===== src/rtl/io_block_queue_if.sv =====
// Host command, SSD sub-request and completion bundle for io_block_queue.
// The queue itself attaches through the slave modport; the host/SSD side uses master.
interface io_block_queue_if #(
    parameter int LBA_W  = 64,
    parameter int LEN_W  = 32,
    parameter int DATA_W = 64
);
    logic              cmd_valid;
    logic              cmd_ready;
    logic [7:0]        cmd_opcode;
    logic [LBA_W-1:0]  cmd_lba;
    logic [LEN_W-1:0]  cmd_length;
    logic [DATA_W-1:0] cmd_data;

    logic              ssd_cmd_valid;
    logic              ssd_cmd_ready;
    logic [7:0]        ssd_opcode;
    logic [LBA_W-1:0]  ssd_lba;
    logic [LEN_W-1:0]  ssd_length;
    logic [DATA_W-1:0] ssd_data;
    logic              ssd_last;
    logic              ssd_done;

    logic              cpl_valid;
    logic              cpl_ready;
    logic [7:0]        cpl_id;
    logic [LEN_W-1:0]  cpl_bytes;

    modport slave (
        input  cmd_valid, cmd_opcode, cmd_lba, cmd_length, cmd_data,
        input  ssd_cmd_ready, ssd_done, cpl_ready,
        output cmd_ready,
        output ssd_cmd_valid, ssd_opcode, ssd_lba, ssd_length, ssd_data, ssd_last,
        output cpl_valid, cpl_id, cpl_bytes
    );

    modport master (
        output cmd_valid, cmd_opcode, cmd_lba, cmd_length, cmd_data,
        output ssd_cmd_ready, ssd_done, cpl_ready,
        input  cmd_ready,
        input  ssd_cmd_valid, ssd_opcode, ssd_lba, ssd_length, ssd_data, ssd_last,
        input  cpl_valid, cpl_id, cpl_bytes
    );
endinterface


===== src/rtl/io_block_queue.sv =====
// Host command FIFO that splits each command into SSD sub-requests which never
// cross a BLOCK_BYTES boundary, limits in-flight sub-requests and returns in-order completions.
module io_block_queue #(
    parameter int DEPTH       = 8,
    parameter int BLOCK_BYTES = 4096,
    parameter int MAX_OUT     = 4,
    parameter int LBA_W       = 64,
    parameter int LEN_W       = 32,
    parameter int DATA_W      = 64
) (
    input  logic                   clk,
    input  logic                   rst,
    io_block_queue_if.slave        bus,
    output logic [$clog2(DEPTH):0] fifo_count,
    output logic [31:0]            cmds_completed,
    output logic                   proto_err
);
    localparam int PTR_W = $clog2(DEPTH);
    localparam int CNT_W = PTR_W + 1;

    typedef enum logic [1:0] {IDLE, ISSUE, DRAIN, CPL} state_t;
    state_t state_reg, state_next;

    logic [7:0]        mem_opcode [DEPTH];
    logic [LBA_W-1:0]  mem_lba    [DEPTH];
    logic [LEN_W-1:0]  mem_length [DEPTH];
    logic [DATA_W-1:0] mem_data   [DEPTH];
    logic [7:0]        mem_id     [DEPTH];

    logic [PTR_W-1:0]  wr_ptr_reg, rd_ptr_reg;
    logic [CNT_W-1:0]  count_reg;
    logic [7:0]        seq_reg;
    logic [LBA_W-1:0]  cur_lba_reg;
    logic [LEN_W-1:0]  remaining_reg, orig_len_reg;
    logic [7:0]        opcode_reg, id_reg;
    logic [DATA_W-1:0] data_reg;
    logic [3:0]        outstanding_reg;
    logic              cpl_valid_reg, proto_err_reg;
    logic [31:0]       cmds_completed_reg;

    logic              push, pop, issue, cpl_fire;
    logic [LBA_W-1:0]  blk_off;
    logic [LEN_W-1:0]  blk_space, chunk;

    assign bus.cmd_ready = (count_reg < CNT_W'(DEPTH));
    assign push          = bus.cmd_valid && bus.cmd_ready;
    assign pop           = (state_reg == IDLE) && (count_reg != '0);

    // Bytes left before the next block boundary bound the size of the current chunk.
    assign blk_off   = cur_lba_reg & LBA_W'(BLOCK_BYTES - 1);
    assign blk_space = LEN_W'(BLOCK_BYTES) - LEN_W'(blk_off);
    assign chunk     = (remaining_reg < blk_space) ? remaining_reg : blk_space;

    assign bus.ssd_cmd_valid = (state_reg == ISSUE) && (outstanding_reg < 4'(MAX_OUT));
    assign bus.ssd_length    = (state_reg == ISSUE) ? chunk : '0;
    assign bus.ssd_last      = (state_reg == ISSUE) && (chunk == remaining_reg);
    assign bus.ssd_opcode    = opcode_reg;
    assign bus.ssd_lba       = cur_lba_reg;
    assign bus.ssd_data      = data_reg;
    assign bus.cpl_valid     = cpl_valid_reg;
    assign bus.cpl_id        = id_reg;
    assign bus.cpl_bytes     = orig_len_reg;
    assign fifo_count        = count_reg;
    assign cmds_completed    = cmds_completed_reg;
    assign proto_err         = proto_err_reg;

    assign issue    = bus.ssd_cmd_valid && bus.ssd_cmd_ready;
    assign cpl_fire = cpl_valid_reg && bus.cpl_ready;

    // Storage has no reset so it can map onto block RAM.
    always_ff @(posedge clk) begin
        if (push) begin
            mem_opcode[wr_ptr_reg] <= bus.cmd_opcode;
            mem_lba[wr_ptr_reg]    <= bus.cmd_lba;
            mem_length[wr_ptr_reg] <= bus.cmd_length;
            mem_data[wr_ptr_reg]   <= bus.cmd_data;
            mem_id[wr_ptr_reg]     <= seq_reg;
        end
    end

    always_comb begin
        state_next = state_reg;
        case (state_reg)
            IDLE:    if (pop) state_next = (mem_length[rd_ptr_reg] == '0) ? CPL : ISSUE;
            ISSUE:   if (issue && bus.ssd_last) state_next = DRAIN;
            DRAIN:   if ((outstanding_reg == 4'd0) || ((outstanding_reg == 4'd1) && bus.ssd_done))
                         state_next = CPL;
            CPL:     if (bus.cpl_ready) state_next = IDLE;
            default: state_next = IDLE;
        endcase
    end

    always_ff @(posedge clk or posedge rst) begin
        if (rst) begin
            state_reg          <= IDLE;
            wr_ptr_reg         <= '0;
            rd_ptr_reg         <= '0;
            count_reg          <= '0;
            seq_reg            <= '0;
            cur_lba_reg        <= '0;
            remaining_reg      <= '0;
            orig_len_reg       <= '0;
            opcode_reg         <= '0;
            id_reg             <= '0;
            data_reg           <= '0;
            outstanding_reg    <= '0;
            cpl_valid_reg      <= 1'b0;
            proto_err_reg      <= 1'b0;
            cmds_completed_reg <= '0;
        end else begin
            state_reg     <= state_next;
            cpl_valid_reg <= (state_next == CPL);

            if (push) begin
                wr_ptr_reg <= wr_ptr_reg + PTR_W'(1);
                seq_reg    <= seq_reg + 8'd1;
            end

            if (pop) begin
                rd_ptr_reg    <= rd_ptr_reg + PTR_W'(1);
                cur_lba_reg   <= mem_lba[rd_ptr_reg];
                remaining_reg <= mem_length[rd_ptr_reg];
                orig_len_reg  <= mem_length[rd_ptr_reg];
                opcode_reg    <= mem_opcode[rd_ptr_reg];
                data_reg      <= mem_data[rd_ptr_reg];
                id_reg        <= mem_id[rd_ptr_reg];
            end else if (issue) begin
                cur_lba_reg   <= cur_lba_reg + LBA_W'(chunk);
                remaining_reg <= remaining_reg - chunk;
            end

            if (push && !pop)      count_reg <= count_reg + CNT_W'(1);
            else if (pop && !push) count_reg <= count_reg - CNT_W'(1);

            // A done with nothing in flight is a protocol violation; the counter saturates at 0.
            if (issue && !bus.ssd_done)                          outstanding_reg <= outstanding_reg + 4'd1;
            else if (!issue && bus.ssd_done && outstanding_reg != 4'd0) outstanding_reg <= outstanding_reg - 4'd1;

            if (bus.ssd_done && (outstanding_reg == 4'd0)) proto_err_reg <= 1'b1;

            if (cpl_fire) cmds_completed_reg <= cmds_completed_reg + 32'd1;
        end
    end
endmodule


===== src/flat_wrapper.sv =====
// flat-port wrapper written by rule: the top's interface ports become plain ports
module io_block_queue_flat 
#(
    parameter int DEPTH       = 8,
    parameter int BLOCK_BYTES = 4096,
    parameter int MAX_OUT     = 4,
    parameter int LBA_W       = 64,
    parameter int LEN_W       = 32,
    parameter int DATA_W      = 64
)
  (clk, rst, fifo_count, cmds_completed, proto_err, bus_cmd_valid, bus_cmd_opcode, bus_cmd_lba, bus_cmd_length, bus_cmd_data, bus_ssd_cmd_ready, bus_ssd_done, bus_cpl_ready, bus_cmd_ready, bus_ssd_cmd_valid, bus_ssd_opcode, bus_ssd_lba, bus_ssd_length, bus_ssd_data, bus_ssd_last, bus_cpl_valid, bus_cpl_id, bus_cpl_bytes);
  io_block_queue_if #(.LBA_W(LBA_W), .LEN_W(LEN_W), .DATA_W(DATA_W)) bus_i ();
  input  logic clk;
  input  logic rst;
  output logic [$clog2(DEPTH):0] fifo_count;
  output logic [31:0] cmds_completed;
  output logic proto_err;
  input wire logic [$bits(bus_i.cmd_valid)-1:0] bus_cmd_valid;
  input wire logic [$bits(bus_i.cmd_opcode)-1:0] bus_cmd_opcode;
  input wire logic [$bits(bus_i.cmd_lba)-1:0] bus_cmd_lba;
  input wire logic [$bits(bus_i.cmd_length)-1:0] bus_cmd_length;
  input wire logic [$bits(bus_i.cmd_data)-1:0] bus_cmd_data;
  input wire logic [$bits(bus_i.ssd_cmd_ready)-1:0] bus_ssd_cmd_ready;
  input wire logic [$bits(bus_i.ssd_done)-1:0] bus_ssd_done;
  input wire logic [$bits(bus_i.cpl_ready)-1:0] bus_cpl_ready;
  output wire logic [$bits(bus_i.cmd_ready)-1:0] bus_cmd_ready;
  output wire logic [$bits(bus_i.ssd_cmd_valid)-1:0] bus_ssd_cmd_valid;
  output wire logic [$bits(bus_i.ssd_opcode)-1:0] bus_ssd_opcode;
  output wire logic [$bits(bus_i.ssd_lba)-1:0] bus_ssd_lba;
  output wire logic [$bits(bus_i.ssd_length)-1:0] bus_ssd_length;
  output wire logic [$bits(bus_i.ssd_data)-1:0] bus_ssd_data;
  output wire logic [$bits(bus_i.ssd_last)-1:0] bus_ssd_last;
  output wire logic [$bits(bus_i.cpl_valid)-1:0] bus_cpl_valid;
  output wire logic [$bits(bus_i.cpl_id)-1:0] bus_cpl_id;
  output wire logic [$bits(bus_i.cpl_bytes)-1:0] bus_cpl_bytes;
  assign bus_i.cmd_valid = bus_cmd_valid;
  assign bus_i.cmd_opcode = bus_cmd_opcode;
  assign bus_i.cmd_lba = bus_cmd_lba;
  assign bus_i.cmd_length = bus_cmd_length;
  assign bus_i.cmd_data = bus_cmd_data;
  assign bus_i.ssd_cmd_ready = bus_ssd_cmd_ready;
  assign bus_i.ssd_done = bus_ssd_done;
  assign bus_i.cpl_ready = bus_cpl_ready;
  assign bus_cmd_ready = bus_i.cmd_ready;
  assign bus_ssd_cmd_valid = bus_i.ssd_cmd_valid;
  assign bus_ssd_opcode = bus_i.ssd_opcode;
  assign bus_ssd_lba = bus_i.ssd_lba;
  assign bus_ssd_length = bus_i.ssd_length;
  assign bus_ssd_data = bus_i.ssd_data;
  assign bus_ssd_last = bus_i.ssd_last;
  assign bus_cpl_valid = bus_i.cpl_valid;
  assign bus_cpl_id = bus_i.cpl_id;
  assign bus_cpl_bytes = bus_i.cpl_bytes;
  io_block_queue #(.DEPTH(DEPTH), .BLOCK_BYTES(BLOCK_BYTES), .MAX_OUT(MAX_OUT), .LBA_W(LBA_W), .LEN_W(LEN_W), .DATA_W(DATA_W)) u_core (.clk(clk), .rst(rst), .bus(bus_i), .fifo_count(fifo_count), .cmds_completed(cmds_completed), .proto_err(proto_err));
endmodule

===== config.mk =====
export PLATFORM = ihp-sg13g2
export DESIGN_NAME = io_block_queue_flat
export DESIGN_NICKNAME = d
export VERILOG_FILES = /design/src/rtl/io_block_queue_if.sv /design/src/rtl/io_block_queue.sv /design/src/flat_wrapper.sv
export SDC_FILE = /design/constraint.sdc
export NUM_CORES = 2
export LEC_CHECK = 0
export BUFFER_PORTS_ARGS = -buffer_cell sg13g2_buf_4
export CORE_MARGIN = 22
export CORE_UTILIZATION = 56
export DETAILED_ROUTE_END_ITERATION = 16
export PLACE_DENSITY = 0.77
export SYNTH_ARGS = -nofsm -noshare
export SYNTH_HDL_FRONTEND = slang
export SYNTH_SLANG_ARGS = --single-unit
export TNS_END_PERCENT = 5

===== constraint.sdc =====
create_clock -name clk -period 6.05 [get_ports clk]
set_clock_uncertainty 0.2 [all_clocks]
set_input_delay 0 -clock clk [delete_from_list [all_inputs] [get_ports clk]]
set_output_delay 0 -clock clk [all_outputs]
set_load 0.02 [all_outputs]

===== ihp-sg13g2_excerpts/config.mk =====
# Some lines of ihp-sg13g2/config.mk
# The design's config.mk overrides what is set with ?=.
export DONT_USE_CELLS += \
sg13g2_lgcp_1 \
sg13g2_sighold \
sg13g2_slgcp_1 \
sg13g2_dfrbp_2
export IO_PLACER_V ?= Metal2
export IO_PLACER_H ?= Metal3
export MIN_ROUTING_LAYER    ?= Metal2
export MAX_ROUTING_LAYER    ?= Metal5

===== ihp-sg13g2_excerpts/tech.lef =====
# Some lines of ihp-sg13g2/lef/sg13g2_tech.lef
LAYER Metal1
  TYPE ROUTING ;
  DIRECTION HORIZONTAL ;
  PITCH 0.42 ;
  WIDTH 0.16 ;
END Metal1
LAYER Metal2
  TYPE ROUTING ;
  DIRECTION VERTICAL ;
  PITCH 0.48 ;
  WIDTH 0.20 ;
END Metal2
LAYER Metal3
  TYPE ROUTING ;
  DIRECTION HORIZONTAL ;
  PITCH 0.42 ;
  WIDTH 0.20 ;
END Metal3
LAYER Metal4
  TYPE ROUTING ;
  DIRECTION VERTICAL ;
  PITCH 0.48 ;
  WIDTH 0.20 ;
END Metal4
LAYER Metal5
  TYPE ROUTING ;
  DIRECTION HORIZONTAL ;
  PITCH 0.42 ;
  WIDTH 0.20 ;
END Metal5
# Some lines of ihp-sg13g2/lef/sg13g2_stdcell.lef
SITE CoreSite
  CLASS CORE ;
  SIZE 0.48 BY 3.78 ;
END CoreSite

===== ihp-sg13g2_excerpts/setRC.tcl =====
# Some lines of ihp-sg13g2/setRC.tcl
# kohm/um and pF/um, for estimates until the routed wires are extracted.
set_layer_rc -layer Metal2 -resistance 2.53519E-03 -capacitance 1.69121E-04
set_layer_rc -layer Metal3 -resistance 1.54329E-03 -capacitance 1.82832E-04
set_layer_rc -layer Metal4 -resistance 6.31424E-04 -capacitance 1.66454E-04
set_layer_rc -layer Metal5 -resistance 6.84051E-04 -capacitance 8.57431E-05
set_wire_rc -signal -resistance 2.07259E-03 -capacitance 1.73072E-04
set_wire_rc -clock -resistance 2.48603E-03 -capacitance 1.44812E-04

===== ihp-sg13g2_excerpts/cells.lib =====
/* Parts of the Liberty data used for synthesis and timing (excerpt, values as in the source).
   Cells: for some kinds of gate, the type with the most instances after synthesis. Some cells of
   the worst setup path after layout are included. Delay tables are given for some arcs of that
   path, cut to the rows and columns near its slews and loads. Where several tables fit an arc's
   edges, the slowest sets its delay; tables that set no delay on this path are left out. Everything
   else is left out. */
/* ihp-sg13g2/lib/sg13g2_stdcell_typ_1p20V_25C.lib */
library (sg13g2_stdcell_typ_1p20V_25C) {
  delay_model : table_lookup;
  capacitive_load_unit (1,pf);
  leakage_power_unit : "1pW";
  time_unit : "1ns";
  voltage_unit : "1V";
  input_threshold_pct_fall : 50;
  input_threshold_pct_rise : 50;
  nom_temperature : 25;
  nom_voltage : 1.2;
  output_threshold_pct_fall : 50;
  output_threshold_pct_rise : 50;
  slew_lower_threshold_pct_fall : 20;
  slew_lower_threshold_pct_rise : 20;
  slew_upper_threshold_pct_fall : 80;
  slew_upper_threshold_pct_rise : 80;
  operating_conditions (sg13g2_stdcell_typ_1p20V_25C) {
    process : 1;
    temperature : 25;
    voltage : 1.2;
  }
  lu_table_template (TIMING_DELAY_7x7ds1) {
    variable_1 : input_net_transition;
    variable_2 : total_output_net_capacitance;
  }
  cell (sg13g2_a221oi_1) {
    area : 14.5152;
    pin (Y) {
      direction : "output";
      function : "!((A1*A2)+(B1*B2)+C1)";
      timing () {
        related_pin : "B2";
        timing_sense : negative_unate;
        timing_type : combinational;
        when : "(A1 * !A2 * B1 * !C1)";
        cell_fall (TIMING_DELAY_7x7ds1) {
          index_1 ("0.0186, 0.0966, 0.174, 0.3294");
          index_2 ("0.001, 0.0234");
          values ( \
            "0.0498867, 0.144557", \
            "0.0800068, 0.18212", \
            "0.100425, 0.214726", \
            "0.129374, 0.268733" \
          );
        }
      }
    }
    pin (A1) {
      direction : "input";
      capacitance : 0.00296655;
    }
    pin (A2) {
      direction : "input";
      capacitance : 0.00300247;
    }
    pin (B1) {
      direction : "input";
      capacitance : 0.00292453;
    }
    pin (B2) {
      direction : "input";
      capacitance : 0.00302059;
    }
    pin (C1) {
      direction : "input";
      capacitance : 0.0028559;
    }
  }
  cell (sg13g2_buf_1) {
    area : 7.2576;
    cell_leakage_power : 110.317;
    pin (X) {
      direction : "output";
      function : "A";
    }
    pin (A) {
      direction : "input";
      capacitance : 0.00226339;
    }
  }
  cell (sg13g2_dfrbpq_1) {
    area : 48.9888;
    cell_leakage_power : 510.516;
    pin (Q) {
      direction : "output";
      function : "IQ";
    }
    pin (CLK) {
      direction : "input";
      capacitance : 0.00276968;
    }
    pin (D) {
      direction : "input";
      capacitance : 0.00141962;
    }
    pin (RESET_B) {
      direction : "input";
      capacitance : 0.00508666;
    }
    ff (IQ,IQN) {
      clear : "RESET_B'";
      clocked_on : "CLK";
      next_state : "D";
    }
  }
  cell (sg13g2_mux2_1) {
    area : 18.144;
    cell_leakage_power : 246.339;
    pin (X) {
      direction : "output";
      function : "(!S*A0)+(S*A1)";
      timing () {
        related_pin : "S";
        timing_sense : positive_unate;
        timing_type : combinational;
        when : "(!A0 * A1)";
        cell_rise (TIMING_DELAY_7x7ds1) {
          index_1 ("0.0186, 0.0966, 0.174");
          index_2 ("0.001, 0.0234, 0.039");
          values ( \
            "0.0808728, 0.150152, 0.193838", \
            "0.113414, 0.183284, 0.227079", \
            "0.136715, 0.207691, 0.251577" \
          );
        }
      }
    }
    pin (A0) {
      direction : "input";
      capacitance : 0.00278055;
    }
    pin (A1) {
      direction : "input";
      capacitance : 0.00288461;
    }
    pin (S) {
      direction : "input";
      capacitance : 0.00505031;
    }
  }
  cell (sg13g2_nand2_1) {
    area : 7.2576;
    cell_leakage_power : 81.2456;
    pin (Y) {
      direction : "output";
      function : "!(A*B)";
    }
    pin (A) {
      direction : "input";
      capacitance : 0.00288593;
    }
    pin (B) {
      direction : "input";
      capacitance : 0.00297812;
    }
  }
  cell (sg13g2_nor4_2) {
    area : 21.7728;
    pin (Y) {
      direction : "output";
      function : "!(A+B+C+D)";
      timing () {
        related_pin : "B";
        timing_sense : negative_unate;
        timing_type : combinational;
        cell_fall (TIMING_DELAY_7x7ds1) {
          index_1 ("0.0186, 0.0966");
          index_2 ("0.001, 0.0468");
          values ( \
            "0.028477, 0.0832335", \
            "0.0602531, 0.130685" \
          );
        }
      }
    }
    pin (A) {
      direction : "input";
      capacitance : 0.00575888;
    }
    pin (B) {
      direction : "input";
      capacitance : 0.00571716;
    }
    pin (C) {
      direction : "input";
      capacitance : 0.00567206;
    }
    pin (D) {
      direction : "input";
      capacitance : 0.00553397;
    }
  }
  cell (sg13g2_o21ai_1) {
    area : 9.072;
    cell_leakage_power : 126.64;
    pin (Y) {
      direction : "output";
      function : "!((A1+A2)*B1)";
      timing () {
        related_pin : "A2";
        timing_sense : negative_unate;
        timing_type : combinational;
        cell_rise (TIMING_DELAY_7x7ds1) {
          index_1 ("0.0966, 0.174");
          index_2 ("0.0234, 0.039, 0.0648");
          values ( \
            "0.251992, 0.359716, 0.537206", \
            "0.286795, 0.394957, 0.572486" \
          );
        }
      }
    }
    pin (A1) {
      direction : "input";
      capacitance : 0.00337155;
    }
    pin (A2) {
      direction : "input";
      capacitance : 0.0033406;
    }
    pin (B1) {
      direction : "input";
      capacitance : 0.00320963;
    }
  }
  cell (sg13g2_xor2_1) {
    area : 14.5152;
    pin (X) {
      direction : "output";
      function : "(A^B)";
      timing () {
        related_pin : "B";
        timing_sense : positive_unate;
        timing_type : combinational;
        when : "!A";
        cell_fall (TIMING_DELAY_7x7ds1) {
          index_1 ("0.0186, 0.0966, 0.174");
          index_2 ("0.001, 0.0234, 0.039");
          values ( \
            "0.0809645, 0.141876, 0.177067", \
            "0.112178, 0.174534, 0.210026", \
            "0.133433, 0.197358, 0.233275" \
          );
        }
      }
    }
    pin (A) {
      direction : "input";
      capacitance : 0.00574527;
    }
    pin (B) {
      direction : "input";
      capacitance : 0.00513561;
    }
  }
}

After elaboration in Yosys (flattened, before gate mapping)
Memories as Yosys holds them, arrays and structs flattened. A register that Yosys moved wholly into a read port is not among the register bits.
Cells that the tools add are included.
{ "word_totals": {"regBits": 186, "mem_bits_rw": 1408, "input_bits": 174, "output_inout_bits": 249, "n_memories": 5} }
{ "op_classes": {"addsub": 11, "magnitude_cmp": 3, "eq_ne": 6, "muxes": 18, "reduce_logical": 27} }
{ "mem_list": {"columns": ["memory", "words", "word_bits", "read_ports", "rd_ports_with_merged_regs", "write_ports", "line", "text"], "rows": [
  ["u_core.mem_data", 8, 64, 1, 1, 1, "io_block_queue.sv:27", "logic [DATA_W-1:0] mem_data [DEPTH];"],
  ["u_core.mem_lba", 8, 64, 1, 0, 1, "io_block_queue.sv:25", "logic [LBA_W-1:0] mem_lba [DEPTH];"],
  ["u_core.mem_length", 8, 32, 1, 0, 1, "io_block_queue.sv:26", "logic [LEN_W-1:0] mem_length [DEPTH];"],
  ["u_core.mem_id", 8, 8, 1, 1, 1, "io_block_queue.sv:28", "logic [7:0] mem_id [DEPTH];"],
  ["u_core.mem_opcode", 8, 8, 1, 1, 1, "io_block_queue.sv:24", "logic [7:0] mem_opcode [DEPTH];"]
]} }
{ "ops": {"columns": ["op", "n"], "rows": [
  ["$mux 32", 4],
  ["$mux 64", 2],
  ["$add 64x32->64", 1],
  ["$add 32x1->32 const B", 1],
  ["$eq 32x32->1", 1],
  ["$logic_not 32->1", 1],
  ["$lt 32x32->1", 1],
  ["$sub 32x32->32", 1],
  ["$mux 4", 4],
  ["$logic_and 1x1->1", 14],
  ["$sub 13x12->14 const A", 1],
  ["$mux 2", 5],
  ["$add 4x1->4 const B", 2],
  ["$add 8x1->8 const B", 1],
  ["$pmux 2 s4", 1],
  ["$reduce_bool 4->1", 2],
  ["$sub 4x1->4 const B", 2],
  ["$add 3x1->3 const B", 2],
  ["$eq 2x2->1 const B", 3],
  ["$reduce_bool 2->1", 3],
  ["$eq 4x1->1 const B", 1],
  ["$logic_not 1->1", 4],
  ["$logic_not 4->1", 1],
  ["$lt 4x3->1 const B", 1],
  ["other kinds (5)", 6]
]} }

Depth between registers and ports, before layout
{ "logic_depth": {"depth_word": 9, "mapped_depth": 26, "mapped_depth_nobuf": 15} }

Least setup slack after synthesis
No wires, ideal clock.
{ "synth_path": {"path_type": "register to register", "startpoint": "register u_core.cpl_valid_reg, in the netlist u_core.bus.cpl_valid", "endpoint": "register u_core.cmds_completed_reg[29], in the netlist u_core.cmds_completed[29]", "arrival_ns": 3.062, "required_ns": 5.725, "slack_ns": 2.663, "stages_incl_launch_ff": 26, "n_path_buf": 10, "synth_period_minus_slack_ns": 3.387, "path_cell_list": "dfrbpq_1 -> and4_1 -> buf_8 -> and3_2 -> buf_8 -> and3_2 -> buf_8 -> and4_1 -> buf_8 -> and3_2 -> buf_8 -> and4_1 -> buf_8 -> and4_1 -> buf_8 -> and3_2 -> buf_8 -> and3_2 -> and2_2 -> buf_8 -> nand3_1 -> nor2_2 -> and2_2 -> buf_8 -> nand4_1 -> xnor2_1"} }
{ "synth_via": {"elab_chain_cells": 1} }
{ "synth_rtl": {"columns": ["element", "line", "text"], "rows": [
  ["from (decl)", "io_block_queue.sv:38", "logic cpl_valid_reg, proto_err_reg;"],
  ["from (signal assigned)", "io_block_queue.sv:112", "cpl_valid_reg <= (state_next == CPL);"],
  ["$logic_and 1x1->1", "io_block_queue.sv:68", "assign cpl_fire = cpl_valid_reg && bus.cpl_ready;"],
  ["to (signal assigned)", "io_block_queue.sv:141", "if (cpl_fire) cmds_completed_reg <= cmds_completed_reg + 32'd1;"],
  ["to (decl)", "io_block_queue.sv:39", "logic [31:0] cmds_completed_reg;"]
]} }
Every way passes these cells.
A chain may end at the register's enable or synchronous reset.

Worst setup path after layout
{ "layout_path": {"startpoint": "register u_core.cur_lba_reg[0], in the netlist u_core.bus.ssd_lba[0]", "endpoint": "register u_core.cur_lba_reg[63], in the netlist u_core.bus.ssd_lba[63]"} }
{ "layout_via": {"elab_chain_cells": 6} }
{ "layout_rtl": {"columns": ["element", "line", "text"], "rows": [
  ["from (decl)", "io_block_queue.sv:33", "logic [LBA_W-1:0] cur_lba_reg;"],
  ["from (signal assigned)", "io_block_queue.sv:121", "cur_lba_reg <= mem_lba[rd_ptr_reg];"],
  ["from (signal assigned)", "io_block_queue.sv:128", "cur_lba_reg <= cur_lba_reg + LBA_W'(chunk);"],
  ["$sub 13x12->14", "io_block_queue.sv:51", "assign blk_space = LEN_W'(BLOCK_BYTES) - LEN_W'(blk_off);"],
  ["$lt 32x32->1", "io_block_queue.sv:52", "assign chunk = (remaining_reg < blk_space) ? remaining_reg : blk_space;"],
  ["$mux 32", "io_block_queue.sv:52", null],
  ["$add 64x32->64 *", "io_block_queue.sv:128", null],
  ["$mux 64 *", "io_block_queue.sv:127", "end else if (issue) begin"],
  ["$mux 64 *", "io_block_queue.sv:119", "if (pop) begin"]
]} }
Every way passes the cells marked *; elsewhere a longest branch is shown, timed or not. The select of a mux whose other input is x is not followed.

Cells and area after synthesis, for the excerpt's cell types
{ "synth_cells_by_type": {"columns": ["cell", "n", "area_um2"], "rows": [
  ["dfrbpq_1", 1674, 82007.3],
  ["mux2_1", 1516, 27506.3],
  ["buf_1", 590, 4282.0],
  ["nand2_1", 201, 1458.8],
  ["o21ai_1", 197, 1787.2],
  ["xor2_1", 71, 1030.6],
  ["a221oi_1", 21, 304.8],
  ["nor4_2", 7, 152.4],
  ["types not in the excerpt (31)", 1261, 22476.2],
  ["all cells", 5538, 141005.5]
]} }

Slew, load and delay along the final worst setup path
Extracted parasitics: loads include the wires, and delays are computed at the effective capacitance, not at the whole load.
{ "layout_path_start": {"path_type": "register to register", "launch_clk_at_ns": 0.4498} }
{ "layout_path_arcs": {"columns": ["cell", "arc", "edges", "wire_delay_in_ns", "input_transition_ns", "fanout", "load_pF", "cell_delay_ns"], "rows": [
  ["dfrbpq_1", "CLK -> Q", "rise -> rise", 0.0000, 0.0245, 3, 0.0136, 0.1959],
  ["buf_1", "A -> X", "rise -> rise", 0.0001, 0.0640, 7, 0.0352, 0.1679],
  ["buf_1", "A -> X", "rise -> rise", 0.0005, 0.1490, 8, 0.0378, 0.2039],
  ["and2_1", "A -> X", "rise -> rise", 0.0001, 0.1597, 3, 0.0176, 0.1678],
  ["o21ai_1", "A2 -> Y", "rise -> fall", 0.0001, 0.0837, 3, 0.0133, 0.1160],
  ["a221oi_1", "A1 -> Y", "fall -> rise", 0.0001, 0.1061, 5, 0.0252, 0.3567],
  ["a221oi_1", "B1 -> Y", "rise -> fall", 0.0005, 0.3678, 4, 0.0208, 0.2718],
  ["o21ai_1", "A1 -> Y", "fall -> rise", 0.0003, 0.2148, 1, 0.0055, 0.1562],
  ["a221oi_1", "B2 -> Y", "rise -> fall", 0.0001, 0.1066, 2, 0.0090, 0.1199],
  ["o21ai_1", "A2 -> Y", "fall -> rise", 0.0001, 0.1245, 6, 0.0249, 0.2745],
  ["buf_1", "A -> X", "rise -> rise", 0.0003, 0.2722, 6, 0.0315, 0.2132],
  ["buf_1", "A -> X", "rise -> rise", 0.0005, 0.1352, 8, 0.0382, 0.2012],
  ["mux2_1", "S -> X", "rise -> rise", 0.0004, 0.1613, 2, 0.0104, 0.1626],
  ["nor4_2", "B -> Y", "rise -> fall", 0.0001, 0.0587, 3, 0.0195, 0.0701],
  ["nor4_2", "A -> Y", "fall -> rise", 0.0003, 0.0851, 3, 0.0406, 0.3697],
  ["o21ai_1", "A2 -> Y", "rise -> fall", 0.0024, 0.3930, 4, 0.0562, 0.4150],
  ["nor3_2", "A -> Y", "fall -> rise", 0.0035, 0.3604, 5, 0.0195, 0.2267],
  ["buf_1", "A -> X", "rise -> rise", 0.0003, 0.1742, 8, 0.0364, 0.2067],
  ["nand4_1", "C -> Y", "rise -> fall", 0.0006, 0.1541, 1, 0.0063, 0.1630],
  ["xor2_1", "B -> X", "fall -> fall", 0.0000, 0.1118, 1, 0.0043, 0.1257],
  ["a21oi_1", "A2 -> Y", "fall -> rise", 0.0000, 0.0607, 1, 0.0024, 0.0787]
]} }
{ "layout_capture": {"arrival_ns": 4.7233, "required_ns": 6.1716, "slack_ns": 1.4483} }

==> run summary <==
Fmax -> 0.217 GHz
Final core occ -> 0.696
Syn Area/Cell -> 25.5 um^2
CTS tree -> done
Post-synth top area share -> 0.582
CP Max Fanout -> 8
Top cell by count, worst path -> buf_1
Initial Utilization -> 0.563
Port Buffers -> 403
Buf+Inv Stages, Crit Path -> 5
#FFs+latches synth -> 1674
Clock Tree Root -> buf_16
CP endpoint kind -> flop
Synth-to-Final Area Change -> 23.5%
Routed wire length -> 274000 um
Cell Rows -> 132
Area of the mapped netlist -> 141000 um^2
Reg2reg setup slack -> 1.45 ns
Layout net count -> 8057
Multi-input logic area -> 53400 um^2
Leak pwr -> 6180 nW
Yosys warning total -> 1
GRT Total Usage -> 0.116
Max-cap violation count -> 0
CP max stage cell -> o21ai_1
Most common cell in the netlist -> dfrbpq_1
DRT iter0 DRCs -> 2174
Top cell type by total area after synthesis -> dfrbpq_1
CTS Buffer Depth -> 4
Routability congestion estimate -> 0.533
Outcome -> finished, violations left
Commonest cells in the netlist -> dfrbpq_1 (1674), mux2_1 (1516), buf_1 (590), mux4_1 (352), nand2_1 (201)
Mapped Cells -> 5538
DP Wirelength -> 203000 um
Share of post-route cells with drive strength above 1 -> 0.0917
Top Registers -> u_core.mem_data: 512 flops, u_core.mem_lba: 512 flops, u_core.mem_length: 256 flops
Worst setup SP type -> flop
Class of the worst hold path -> reg2reg
Clock sinks -> 1674
Detailed-route via count -> 47858
Initial antenna violation count -> 3
Core area -> 250000 um^2
DR vias/cell -> 6.06
Final setup fails -> 0
Clock Latency Late Sink -> 0.46 ns
# IOs -> 423
Die extent in x -> 546 um
Crit-path cells -> buf_1 -> buf_1 -> and2_1 -> o21ai_1 -> a221oi_1 -> a221oi_1 -> o21ai_1 -> a221oi_1 -> o21ai_1 -> buf_1 -> buf_1 -> mux2_1 -> nor4_2 -> nor4_2 -> o21ai_1 -> nor3_2 -> buf_1 -> nand4_1 -> xor2_1 -> a21oi_1
Slew margin rel. -> 0.516
CP peak stage delay -> 0.42 ns
Post-synthesis sequential area ratio -> 0.582
Htree depth -> 5
Minimum clock period -> 4.60 ns
Main area contributors after synthesis -> dfrbpq_1 (58%), mux2_1 (20%), mux4_1 (9.5%), buf_1 (3.0%), o21ai_1 (1.3%)
Power Dens Cells -> 222 nW/um^2
VDD IR max -> 7520 uV
DIE AREA -> 298000 um^2
WP data required -> 6.17 ns
Failing checks -> fanout limit
First-pass GRT wire length -> 408000 um
Register Area -> 82000 um^2
Largest net degree at the start of global routing -> 17
TritonCTS buffer count -> 259
Pins over their fanout limit -> 1
Crit Path Class -> reg2reg
Vias in the first global route -> 52366
RSZ-0062 raised after global routing -> false
Cell family with most CP delay -> compound AO/OA/AOI/OAI gates
DR WL/cell -> 34.6 um
Filler cells -> 9996
Die Y-Extent -> 546 um
Drt pass-1 iters -> 5
Least-Margin Pin Slew -> 1.21 ns
Crit share post-route -> 0.761
Yosys cell types -> 39
Most used DFF post-synth -> dfrbpq_1
WP data arrival -> 4.72 ns
DRC -> 0
Tap Count -> 0
Postcts setup bufs -> 0
GRT Residual Overflow -> 0
Final antenna-violating net count -> 0
Slew Viols, Final -> 0
Clk pin slew, worst setup/hold paths -> 0.02 ns
Setup TNS Final -> 0 ns
Diode count -> 0
Final Hold Vio Count -> 0
==> what timing repair did <==
item                       CTS  global route
hold buffers               345             0
gates resized for setup      0             0
hold endpoints to repair  1394             0
==> power breakdown <==
part | switching, mW | internal [mW] | total, mW
clock | 3.33 | 6.58 | 9.92
sequential | 1.08 | 18.5 | 19.5
combinational | 3.85 | 5.33 | 9.18
total | 8.26 | 30.4 | 38.6
==> worst paths after layout <==
path / to / from / cells after the start
worst min register to register: u_core.seq_reg[7] / u_core.seq_reg[7] / 1
worst max-delay path: u_core.bus.ssd_lba[63] / u_core.bus.ssd_lba[0] / 20
worst min-delay path: u_core.seq_reg[7] / u_core.seq_reg[7] / 1
min in group asynchronous: u_core.bus.ssd_lba[9] / rst / 3
max in group asynchronous: u_core.seq_reg[6] / rst / 8
worst max register to register: u_core.bus.ssd_lba[63] / u_core.bus.ssd_lba[0] / 20
==> worst register-to-register path, delay by kind of cell (launching register included) <==
family	cells	stage delay, ns
AO/OA/AOI/OAI	8	1.80
AND/OR/NAND/NOR	5	1.00
buffers and inverters	5	0.99
multiplexers	1	0.16
XOR/XNOR	1	0.13
flip-flops	1	0.20
==> metal layers <==
metal | up-vias | wire length, um | global-route usage
Metal5 | - | 73 | 0
Metal4 | 12 | 4760 | 0.00227
Metal3 | 647 | 124000 | 0.191
Metal2 | 22403 | 145000 | 0.278
Metal1 | 24796 | - | -
==> layout make-up <==
class	instances	area share
multi-input combinational	3150	0.307
tie	1427	0.0595
clock buffer	274	0.0714
timing repair buffer	1307	0.0895
sequential	1674	0.471
inverter	64	0.00200
==> cell families after synthesis <==
family,count (synthesis),share of synthesized area
xor gates and xnor gates,153,0.0157
other,2,0.000103
AOI/OAI and AO/OA,444,0.0302
and+or+nand+nor,685,0.0427
buffers and inverters,712,0.0395
DFF,1674,0.582
muxes,1868,0.290
==> metrics by stage <==
stage	hold WS, ns	instances	power (mW)	setup slack (ns)	cell area (um^2)
after floorplan	-0.0186	6963	26.1	1.15	151000
after global placement	0.0226	7277	28.5	1.61	156000
final	0.0812	7896	38.6	1.45	174000
after CTS	0.0115	7896	38.7	1.53	174000
after global routing	0.0392	7896	39.8	1.13	174000
after detailed placement	0.0255	7277	28.6	1.53	156000
==> cells in the final DEF (no fill, tap or decap), types with 25 or more instances in the layout <==
cell	instances
nand2_1	201
a21oi_1	186
mux2_1	1516
buf_16	274
dfrbpq_1	1674
xnor2_1	82
mux4_1	352
buf_1	537
inv_1	64
dlygate4sd3_1	345
and2_1	40
nand3_1	52
nor3_1	29
nor2_1	121
nand4_1	26
nor2b_1	98
xor2_1	71
o21ai_1	197
a21o_1	25
buf_4	403
tiehi	1408
Note: power is estimated with default switching activity, not from simulation.
